$ cat config.mk
export PLATFORM = ihp-sg13g2
export DESIGN_NAME = wide_add_sequencer_flat
export DESIGN_NICKNAME = d
export VERILOG_FILES = /design/src/rtl/wide_add_sequencer_if.sv /design/src/rtl/wide_add_sequencer.sv /design/src/flat_wrapper.sv
export SDC_FILE = /design/constraint.sdc
export NUM_CORES = 1
export LEC_CHECK = 0
export ABC_AREA = 1
export BUFFER_PORTS_ARGS = -buffer_cell sg13g2_buf_2
export CAP_MARGIN = 20
export CORE_ASPECT_RATIO = 0.7
export CORE_MARGIN = 20
export CORE_UTILIZATION = 46
export CTS_BUF_LIST = sg13g2_buf_4 sg13g2_buf_8
export CTS_CLUSTER_DIAMETER = 120
export DETAILED_ROUTE_END_ITERATION = 7
export GPL_TIMING_DRIVEN = 0
export PLACE_DENSITY = 0.7
export SKIP_CTS_REPAIR_TIMING = 1
export SYNTH_ARGS = -nofsm -noshare
export SYNTH_HDL_FRONTEND = slang
export SYNTH_HIERARCHICAL = 1
export SYNTH_SLANG_ARGS = --single-unit
$ cat constraint.sdc
create_clock -name clk -period 2.9 [get_ports clk]
set_clock_uncertainty 0.1 [all_clocks]
set_input_delay 0.58 -clock clk [delete_from_list [all_inputs] [get_ports clk]]
set_output_delay 0.58 -clock clk [all_outputs]
set_load 0.005 [all_outputs]
$ cat src/rtl/wide_add_sequencer_if.sv
// Request/response channel of wide_add_sequencer; req_sub exists only with WADD_SUB_EN.
// master = issuing/consuming side, slave = sequencer side.
interface wide_add_sequencer_if #(
  parameter int W = 16
);
  logic         req_valid;
  logic         req_ready;
  logic [W-1:0] req_a;
  logic [W-1:0] req_b;
  logic         req_cin;
`ifdef WADD_SUB_EN
  logic         req_sub;
`endif
  logic         rsp_valid;
  logic         rsp_ready;
  logic [W-1:0] rsp_sum;
  logic         rsp_cout;
  logic         rsp_ovf;

  modport master (
    output req_valid, req_a, req_b, req_cin,
`ifdef WADD_SUB_EN
    output req_sub,
`endif
    output rsp_ready,
    input  req_ready, rsp_valid, rsp_sum, rsp_cout, rsp_ovf
  );

  modport slave (
    input  req_valid, req_a, req_b, req_cin,
`ifdef WADD_SUB_EN
    input  req_sub,
`endif
    input  rsp_ready,
    output req_ready, rsp_valid, rsp_sum, rsp_cout, rsp_ovf
  );
endinterface

$ cat src/rtl/wide_add_sequencer.sv
// Wide add (or subtract with WADD_SUB_EN) over a LENGTH-bit fulladder, one slice per cycle, LSB first.
// Latency CHUNKS cycles from accept to rsp_valid; rsp_ready low holds DONE, req_ready low outside IDLE.
module wide_add_sequencer #(
  parameter int LENGTH = 4,
  parameter int CHUNKS = 4
) (
  input  logic                 clk,
  input  logic                 rst_n,
  wide_add_sequencer_if.slave  bus
);
  localparam int W    = LENGTH * CHUNKS;
  localparam int IDXW = (CHUNKS > 1) ? $clog2(CHUNKS) : 1;

  typedef enum logic [1:0] {IDLE, RUN, DONE} state_t;

  state_t            state, state_nxt;
  logic [W-1:0]      op_a, op_b, work_sum, sum_full;
  logic [W-1:0]      b_eff, rsp_sum_q;
  logic              cin_eff, carry, rsp_cout_q, rsp_ovf_q;
  logic [IDXW-1:0]   idx;
  logic              last;
  logic              req_ready_c, rsp_valid_c;
  logic [LENGTH-1:0] fa_a, fa_b, fa_sum;
  logic              fa_cout;

`ifdef WADD_SUB_EN
  assign b_eff   = bus.req_sub ? ~bus.req_b : bus.req_b;
  assign cin_eff = bus.req_sub ? 1'b1 : bus.req_cin;
`else
  assign b_eff   = bus.req_b;
  assign cin_eff = bus.req_cin;
`endif

  assign last = (idx == IDXW'(CHUNKS - 1));
  assign fa_a = op_a[idx*LENGTH +: LENGTH];
  assign fa_b = op_b[idx*LENGTH +: LENGTH];

  fulladder #(.LENGTH(LENGTH)) u_fa (
    .a    (fa_a),
    .b    (fa_b),
    .cin  (carry),
    .sum  (fa_sum),
    .cout (fa_cout)
  );

  // Working sum with the current slice merged in, so the last cycle can publish it directly.
  always_comb begin
    sum_full = work_sum;
    sum_full[idx*LENGTH +: LENGTH] = fa_sum;
  end

  always_ff @(posedge clk or negedge rst_n) begin
    if (!rst_n) state <= IDLE;
    else        state <= state_nxt;
  end

  always_comb begin
    state_nxt   = state;
    req_ready_c = 1'b0;
    rsp_valid_c = 1'b0;
    case (state)
      IDLE: begin
        req_ready_c = 1'b1;
        if (bus.req_valid) state_nxt = RUN;
      end
      RUN: begin
        if (last) state_nxt = DONE;
      end
      DONE: begin
        rsp_valid_c = 1'b1;
        if (bus.rsp_ready) state_nxt = IDLE;
      end
      default: state_nxt = IDLE;
    endcase
  end

  always_ff @(posedge clk or negedge rst_n) begin
    if (!rst_n) begin
      op_a       <= '0;
      op_b       <= '0;
      work_sum   <= '0;
      carry      <= 1'b0;
      idx        <= '0;
      rsp_sum_q  <= '0;
      rsp_cout_q <= 1'b0;
      rsp_ovf_q  <= 1'b0;
    end else if (state == IDLE) begin
      if (bus.req_valid) begin
        op_a  <= bus.req_a;
        op_b  <= b_eff;
        carry <= cin_eff;
        idx   <= '0;
      end
    end else if (state == RUN) begin
      work_sum <= sum_full;
      carry    <= fa_cout;
      idx      <= last ? '0 : idx + IDXW'(1);
      if (last) begin
        rsp_sum_q  <= sum_full;
        rsp_cout_q <= fa_cout;
        rsp_ovf_q  <= (op_a[W-1] == op_b[W-1]) && (sum_full[W-1] != op_a[W-1]);
      end
    end
  end

  assign bus.req_ready = req_ready_c;
  assign bus.rsp_valid = rsp_valid_c;
  assign bus.rsp_sum   = rsp_sum_q;
  assign bus.rsp_cout  = rsp_cout_q;
  assign bus.rsp_ovf   = rsp_ovf_q;
endmodule

module fulladder #(
  parameter int LENGTH = 4
) (
  input  logic [LENGTH-1:0] a,
  input  logic [LENGTH-1:0] b,
  input  logic              cin,
  output logic [LENGTH-1:0] sum,
  output logic              cout
);
  assign {cout, sum} = {1'b0, a} + {1'b0, b} + {{LENGTH{1'b0}}, cin};
endmodule

$ cat src/flat_wrapper.sv
// flat-port wrapper written by rule: the top's interface ports become plain ports
module wide_add_sequencer_flat 
#(
  parameter int LENGTH = 4,
  parameter int CHUNKS = 4
)
  (clk, rst_n, bus_req_valid, bus_req_a, bus_req_b, bus_req_cin, bus_rsp_ready, bus_req_ready, bus_rsp_valid, bus_rsp_sum, bus_rsp_cout, bus_rsp_ovf);
  wide_add_sequencer_if #(.W((LENGTH * CHUNKS))) bus_i ();
  input  logic clk;
  input  logic rst_n;
  input wire logic [$bits(bus_i.req_valid)-1:0] bus_req_valid;
  input wire logic [$bits(bus_i.req_a)-1:0] bus_req_a;
  input wire logic [$bits(bus_i.req_b)-1:0] bus_req_b;
  input wire logic [$bits(bus_i.req_cin)-1:0] bus_req_cin;
  input wire logic [$bits(bus_i.rsp_ready)-1:0] bus_rsp_ready;
  output wire logic [$bits(bus_i.req_ready)-1:0] bus_req_ready;
  output wire logic [$bits(bus_i.rsp_valid)-1:0] bus_rsp_valid;
  output wire logic [$bits(bus_i.rsp_sum)-1:0] bus_rsp_sum;
  output wire logic [$bits(bus_i.rsp_cout)-1:0] bus_rsp_cout;
  output wire logic [$bits(bus_i.rsp_ovf)-1:0] bus_rsp_ovf;
  assign bus_i.req_valid = bus_req_valid;
  assign bus_i.req_a = bus_req_a;
  assign bus_i.req_b = bus_req_b;
  assign bus_i.req_cin = bus_req_cin;
  assign bus_i.rsp_ready = bus_rsp_ready;
  assign bus_req_ready = bus_i.req_ready;
  assign bus_rsp_valid = bus_i.rsp_valid;
  assign bus_rsp_sum = bus_i.rsp_sum;
  assign bus_rsp_cout = bus_i.rsp_cout;
  assign bus_rsp_ovf = bus_i.rsp_ovf;
  wide_add_sequencer #(.LENGTH(LENGTH), .CHUNKS(CHUNKS)) u_core (.clk(clk), .rst_n(rst_n), .bus(bus_i));
endmodule
==> metrics, run 1 <==
max-fanout violation count 1; status complete, but fails checks; CTS clk-pin slew, worst paths 0.03 ns; Avg Cell Area, Syn 20.2 um^2; register bit total from synthesis 68; clock latency on the worst-skew pair 0.33 ns; largest area contributor in the netlist dfrbpq_1; maximum clock frequency 477 MHz; count leader, synth dfrbpq_1; Residual DRC 0; Die Area 22900 um^2; Setup-failing EPs final 0; Worst setup EP type flop; Critical Path RT 3.01 ns; hold path endpoint u_core/bus.rsp_sum[13]; Num CTS Buffers 17; final core utilization 0.591; hpwl dp 8500 um; cell count of the worst hold path 2; Synth area leaders dfrbpq_1 (59%), mux2_1 (15%), nand2_1 (5.8%); Total GRT Usage 0.0657; Metal3 wire len 5960 um; r2r endpoint u_core/bus.rsp_ovf; I/O pin cnt 57; slew margin rel. 0.901; Seq/Total Area, Yosys 0.589; Synth-to-Final Area Change 19.9%; RSZ-0062 raised after global routing no; starting density of the core 0.493; Final Non-Filler Cells 387; Worst-Margin Slew 0.248 ns; Metal2 wire length 4700 um; Placer Congestion 0.516; post-synth cell types 22; n_taps 0; Bufs and invs on worst path 2; WL/cell 27.7 um; Clock Tree Root buf_4; maximum buffer depth of the clock tree 2; Core ar. 11500 um^2; drt via density 5.89; vias in the first global route 2576; # rows 23; grt ovf 0; r2r setup slk 0.80 ns; Worst Setup Start Kind flop; initial antenna violation count 0; die width 173 um; Syn Nets 317; share of post-route cells with drive strength above 1 0.248; CTS sink cnt 68; CP Max Fanout 8; largest net degree at the start of global routing 17; first-pass GRT wire length 16400 um; Max Cap Viol 0; period utilization 0.723; # port buffers 56; CP Class flop to flop; Syn Inst Count 280; number of nets in the final layout 414; Top FF cell, synth dfrbpq_1; Pre-antenna DRT Iters 4; CP max stage cell dfrbpq_1; Slew Viols, Final 0; list of most frequent post-synthesis cells dfrbpq_1 (68), mux2_1 (46), nand2_1 (45); Hold Startpoint u_core/bus.rsp_sum[13]; Post-Syn Area 5650 um^2; worst hold-check path type flop to flop; ANT cells 0; Synth Warn # 5; drt total wl 10700 um; Hold Violations, Final 0; CP arrival 2.20 ns; Fill cells 597; crit path time final 2.10 ns; Die H 133 um; Top cell by count, worst path nand2_1; TNS Setup 0 ns; reg2reg start u_core/idx[0]; placed cell count 358; H-tree levels 4; Starting DRT DRC Count 87; Synth top area share 0.589; Post-DRT Antenna Nets 0; Critical Path Max Stage Delay 0.24 ns; CTS tree done; WL Metal4 51 um; total number of vias 2278; R2R cell count 17; failing checks max-fanout violations; CP delay by family, top simple AND/OR/NAND/NOR gates; crit path cell chain nor2_2 > buf_2 > buf_1 > a22oi_1 > nand2_1 > nor2_2 > o21ai_1 > nand2_1 > nand2_2 > nand2_2 > nand2_2 > nand2_1 > nand2_1 > nand3_1 > nand3_1 > nand3_1 > nand2_1
## metrics by stage
step | setup WS (ns) | hold slack, ns | instance area [um^2]
after CTS | 0.809 | 0.202 | 6780
after floorplan | 1.30 | 0.177 | 5650
after global placement | 0.980 | 0.188 | 6160
after global routing | 0.532 | 0.215 | 6780
after detailed placement | 0.831 | 0.183 | 6320
final | 0.802 | 0.204 | 6780
## worst max-delay path by stage
| stage | depth (start not counted) | start | to |
|---|---|---|---|
| floorplan | 15 | u_core/idx[0] | u_core/bus.rsp_sum[7] |
| global placement | 16 | u_core/idx[1] | u_core/bus.rsp_sum[7] |
| detailed placement | 16 | u_core/idx[0] | u_core/work_sum[3] |
| CTS | 17 | u_core/idx[0] | u_core/bus.rsp_ovf |
| global route | 18 | u_core/idx[0] | u_core/work_sum[3] |
| finish | 17 | u_core/idx[0] | u_core/bus.rsp_ovf |
## layer usage
metal,up-vias,part of all wire,track usage
Metal5,-,0.0014,0
Metal4,2,0.0048,0
Metal3,12,0.56,0.135
Metal1,1204,-,-
Metal2,1060,0.44,0.125
## cells by family after synthesis
logic type / Yosys count / synth area share
simple gates: 79 / 0.112
xor+xnor: 6 / 0.0154
flops: 68 / 0.589
compound gates: 49 / 0.0830
buf+inv: 32 / 0.0526
mux: 46 / 0.148
## state kept, by name (all words and copies together), names as in the netlist
name	count
u_core/bus.rsp_sum	16
u_core/op_a	16
u_core/op_b	16
u_core/work_sum	13
u_core/idx	2
u_core/state	2
u_core/bus.rsp_cout	1
u_core/bus.rsp_ovf	1
u_core/carry	1
## tightest hold or removal path, delay by kind of cell, from the launching register on
family / cells / cell delay (ns)
flops: 1 / 0.18
compound gates: 1 / 0.05
buf+inv: 1 / 0.04
## cell usage in the layout, fill, tap and decap left out, types with 4 or more instances in the layout
master,synthesis,final
nand3_1,4,4
buf_1,0,22
nand2_2,7,7
a22oi_1,14,14
inv_1,20,32
nand2_1,45,45
mux2_1,46,46
nor2_2,4,4
nor2_1,15,15
xor2_1,5,5
dfrbpq_1,68,68
a21oi_1,14,14
buf_2,3,59
buf_8,5,21
o21ai_1,21,21
## area by class of cell
class / count / area, um^2 / share of cell area
Sequential cell: 68 / 3330 / 0.491
Multi-Input combinational cell: 180 / 2020 / 0.299
Inverter: 23 / 138 / 0.0203
Clock buffer: 17 / 392 / 0.0578
Clock inverter: 12 / 65.3 / 0.00964
Timing Repair Buffer: 78 / 668 / 0.0985
Buffer: 9 / 160 / 0.0236
Power of run 1 is left out: the tool's default activity adds up to more than one toggle a clock period on the data nets, which glitch-free logic cannot reach.
==> run 2, diff against run 1 <==
==> constraint.sdc (replaced) <==
create_clock -name clk -period 2.1 [get_ports clk]
set_clock_uncertainty 0.1 [all_clocks]
set_input_delay 0.42 -clock clk [delete_from_list [all_inputs] [get_ports clk]]
set_output_delay 0.42 -clock clk [all_outputs]
set_load 0.005 [all_outputs]
==> run 2 against run 1 <==
  * The flow still finishes with violations (max-fanout violations)
  * Sequential cell count did not move
  * Sequential share of layout area down 0.18 points
  * Worst setup slack worse by 0.59 ns
  * Critical path type unchanged
  * Global-route usage unchanged
  * Count of clock-buffer cells in the layout stayed put
  * Critical path depth grew 1
  * Cell area is 0.48% higher
  * Fmax up 11%
  * Cell count increased by 0.52%
  * Die area stayed put
==> metrics, run 2 (synthesis results as in run 1) <==
drt total wl 10700 um; most frequent cells in the layout dfrbpq_1 (66), buf_2 (63), mux2_1 (46), nand2_1 (45), inv_1 (30); Bufs and invs on worst path 4; initial antenna violation count 0; failing checks max-fanout violations; ANT cells 0; Placer Congestion 0.516; CTS sink cnt 68; Num CTS Buffers 17; period utilization 0.898; drt via density 5.95; Starting DRT DRC Count 73; CP Max Fanout 8; status complete, but fails checks; hold path endpoint u_core/op_a[15]; CP Class flop to flop; CP delay by family, top simple AND/OR/NAND/NOR gates; Top cell by count, worst path nand2_1; crit path cell chain inv_1 > nand2_2 > buf_2 > inv_2 > a22oi_1 > nand2_1 > nor2_2 > o21ai_1 > nand2_1 > nand2_2 > nand2_2 > nand2_2 > nand2_1 > nand2_1 > inv_1 > nand2_1 > o21ai_1 > a21oi_1; r2r setup slk 0.21 ns; CP max stage cell dfrbpq_2; largest net degree at the start of global routing 17; vias in the first global route 2576; maximum buffer depth of the clock tree 2; Total GRT Usage 0.0657; clock latency on the worst-skew pair 0.33 ns; Core ar. 11500 um^2; r2r endpoint u_core/work_sum[3]; WL/cell 27.6 um; WL Metal4 28 um; Die Area 22900 um^2; die width 173 um; starting density of the core 0.493; Metal2 wire length 4740 um; grt ovf 0; Hold Startpoint bus_req_a[15]; pre-CTS WS 0.0306 ns; Synth-to-Final Area Change 20.5%; # rows 23; first-pass GRT wire length 16400 um; H-tree levels 4; CTS tree done; crit path time final 1.89 ns; Worst Setup Slack, final 0.214 ns; hpwl dp 8500 um; n_taps 0; max-fanout violation count 1; Die H 133 um; commonest non-fill, non-tap cell in the layout dfrbpq_1; critical path depth 18; dpl cell area 6320 um^2; slew margin rel. 0.901; # port buffers 56; Critical Path Max Stage Delay 0.22 ns; Hold Violations, Final 0; share of post-route cells with drive strength above 1 0.267; I/O pin cnt 57; worst hold-check path type input pin to flop; CP arrival 1.99 ns; Metal3 wire len 5980 um; RSZ-0062 raised after global routing no; maximum clock frequency 530 MHz; Clock Tree Root buf_4; reg2reg start u_core/idx[1]; number of nets in the final layout 416; TNS Setup 0 ns; Worst setup EP type flop; CTS clk-pin slew, worst paths 0.03 ns; total number of vias 2316; Residual DRC 0; Post-DRT Antenna Nets 0; Critical Path RT 2.21 ns; R2R cell count 18; cell count of the worst hold path 3; Slew Viols, Final 0; Max Cap Viol 0; Worst-Margin Slew 0.247 ns; Pre-antenna DRT Iters 4; Post-Layout Inst Area 6810 um^2; Worst Setup Start Kind flop; Setup-failing EPs final 0
[run 2: cell count changes in the layout (fill, tap and decap cells not counted), sizes merged]
| cell | before | now |
|---|---|---|
| buf | 104 | 106 |
[run 2: stage by stage]
stage / instances / utilization / hold slack (ns)
3_5_place_dp: 358 / 0.551 / 0.183
3_3_place_gp: 336 / 0.537 / 0.188
6_report: 389 / 0.594 / 0.170
5_1_grt: 389 / 0.594 / 0.152
4_1_cts: 387 / 0.591 / 0.158
2_1_floorplan: 280 / - / 0.177
[run 2: layer usage]
metal	up-vias	GRT usage	share of wire
Metal5	-	0	0
Metal4	0	0	0.0026
Metal3	12	0.135	0.56
Metal2	1096	0.125	0.44
Metal1	1208	-	-
[run 2: worst min-delay path: stages]
cell and delay, ns:
buf_2 0.05, nor2_1 0.03, a21oi_1 0.03
[run 2: area by class of cell]
cell class	instances	area (um^2)
buffer	9	160
clock buffer	17	392
clock inverter	12	65.3
fill	597	4660
inverter	23	145
multi-input combinational	180	2020
sequential	68	3330
timing repair buffer	80	689
[run 2: worst max-delay path by stage]
stage	startpoint	to
final	u_core/idx[1]	u_core/work_sum[3]
after global routing	u_core/idx[1]	u_core/work_sum[3]
after CTS	u_core/idx[0]	u_core/bus.rsp_ovf
after detailed placement	u_core/idx[0]	u_core/work_sum[3]
after global placement	u_core/idx[1]	u_core/bus.rsp_sum[7]
after floorplan	u_core/idx[0]	u_core/bus.rsp_sum[7]
Power of run 2 is left out for the same reason.
==> run 3, diff against run 2 <==
--- a/config.mk
+++ b/config.mk
@@ -14,7 +14,6 @@
 export CTS_BUF_LIST = sg13g2_buf_4 sg13g2_buf_8
 export CTS_CLUSTER_DIAMETER = 120
 export DETAILED_ROUTE_END_ITERATION = 7
-export GPL_TIMING_DRIVEN = 0
 export PLACE_DENSITY = 0.7
 export SKIP_CTS_REPAIR_TIMING = 1
 export SYNTH_ARGS = -nofsm -noshare
==> run 3 against run 2 <==
  * The run still ends with max-fanout violations unresolved
  * Hold slack barely moved
  * Cell count fell by 1.8%
  * Via count down 1.6%
  * Sequential share of layout area rose by 1.1 points
  * Die area did not move
==> metrics, run 3 (synthesis results as in run 1) <==
status complete, but fails checks; failing checks max-fanout violations; drt via density 5.97; Num CTS Buffers 17; Starting DRT DRC Count 90; most frequent cells in the layout dfrbpq_1 (68), buf_2 (58), mux2_1 (46), nand2_1 (45), inv_1 (32); die width 173 um; Die Area 22900 um^2; WL Metal4 73 um; largest net degree at the start of global routing 17; Post-Layout Inst Area 6660 um^2; Worst setup EP type flop; crit path time final 1.79 ns; Metal2 wire length 4630 um; Critical Path RT 2.22 ns; I/O pin cnt 57; CTS sink cnt 68; worst hold-check path type input pin to flop; max-fanout violation count 1; RSZ-0062 raised after global routing no; commonest non-fill, non-tap cell in the layout dfrbpq_1; first-pass GRT wire length 16200 um; ANT cells 0; hpwl dp 8070 um; CTS clk-pin slew, worst paths 0.03 ns; WL/cell 26.9 um; multi-input logic area 2020 um^2; Worst-Margin Slew 0.299 ns; CP Class flop to flop; slew margin rel. 0.881; Clock Tree Root buf_4; clock latency on the worst-skew pair 0.34 ns; grt ovf 0; dpl cell area 6200 um^2; Storage cell area 3330 um^2; H-tree levels 4; Metal3 wire len 5560 um; CP Max Fanout 7; DR top layer Metal4; CTS tree done; CP arrival 1.91 ns; Core ar. 11500 um^2; maximum buffer depth of the clock tree 2; n_taps 0; drt total wl 10300 um; # port buffers 56; period utilization 0.854; total number of vias 2279; TNS Setup 0 ns; Synth-to-Final Area Change 17.8%; Worst Setup Start Kind flop; Post-DRT Antenna Nets 0; initial antenna violation count 0; Placer Congestion 0.514; Fill cells 609; Pre-antenna DRT Iters 4; Total GRT Usage 0.0648; Die H 133 um; vias in the first global route 2523; Slew Viols, Final 0; Hold Violations, Final 0; number of nets in the final layout 409; maximum clock frequency 558 MHz; share of post-route cells with drive strength above 1 0.236; Max Cap Viol 0; starting density of the core 0.493; # rows 23; Setup-failing EPs final 0; Residual DRC 0
-- run 3: routing by layer --
metal | vias to the layer above | GRT usage
Metal1 | 1195 | -
Metal2 | 1066 | 0.134
Metal3 | 18 | 0.125
Metal5 | - | 0
Metal4 | 0 | 0
-- run 3: worst max-delay path, stage by stage (launching register included) --
cell and delay [ns]:
dfrbpq_1 0.26, nand2_2 0.11, inv_1 0.14, a22oi_1 0.11, nand2_1 0.09, nor2_2 0.05
o21ai_1 0.13, nand2_1 0.09, nand2_2 0.05, nand2_2 0.05, nand2_2 0.04, nand2_1 0.05
nand2_1 0.06, nand3_1 0.13, nand3_1 0.07, nand3_1 0.11, nand2_1 0.05
-- run 3: worst paths after layout --
path,startpoint,to,slack [ns],cells past startpoint
max in group asynchronous,rst_n,u_core/op_a[12],1.16,3
max reg2reg,u_core/idx[0],u_core/bus.rsp_ovf,0.31,16
min,bus_req_a[15],u_core/op_a[15],0.17,3
min reg2reg,u_core/bus.rsp_ovf,u_core/bus.rsp_ovf,0.20,2
min in group asynchronous,rst_n,u_core/bus.rsp_sum[0],0.22,1
max,u_core/idx[0],u_core/bus.rsp_ovf,0.31,16
-- run 3: final cells by class --
| class | instances | area share |
|---|---|---|
| flip-flops and latches | 68 | 0.500 |
| multi-input cells | 180 | 0.304 |
| repair buffers | 82 | 0.106 |
| clock buffers | 17 | 0.0589 |
| inverters | 23 | 0.0207 |
| clock inverters | 12 | 0.00981 |
-- run 3: through the flow --
stage / setup slack [ns] / utilization / hold WS [ns] / cells
finish: 0.307 / 0.580 / 0.170 / 382
global route: 0.0935 / 0.580 / 0.154 / 382
CTS: 0.316 / 0.580 / 0.156 / 382
detailed placement: 0.316 / 0.540 / 0.192 / 353
global placement: 0.367 / 0.540 / 0.189 / 353
floorplan: 0.503 / - / 0.177 / 280
Power of run 3 is left out for the same reason.
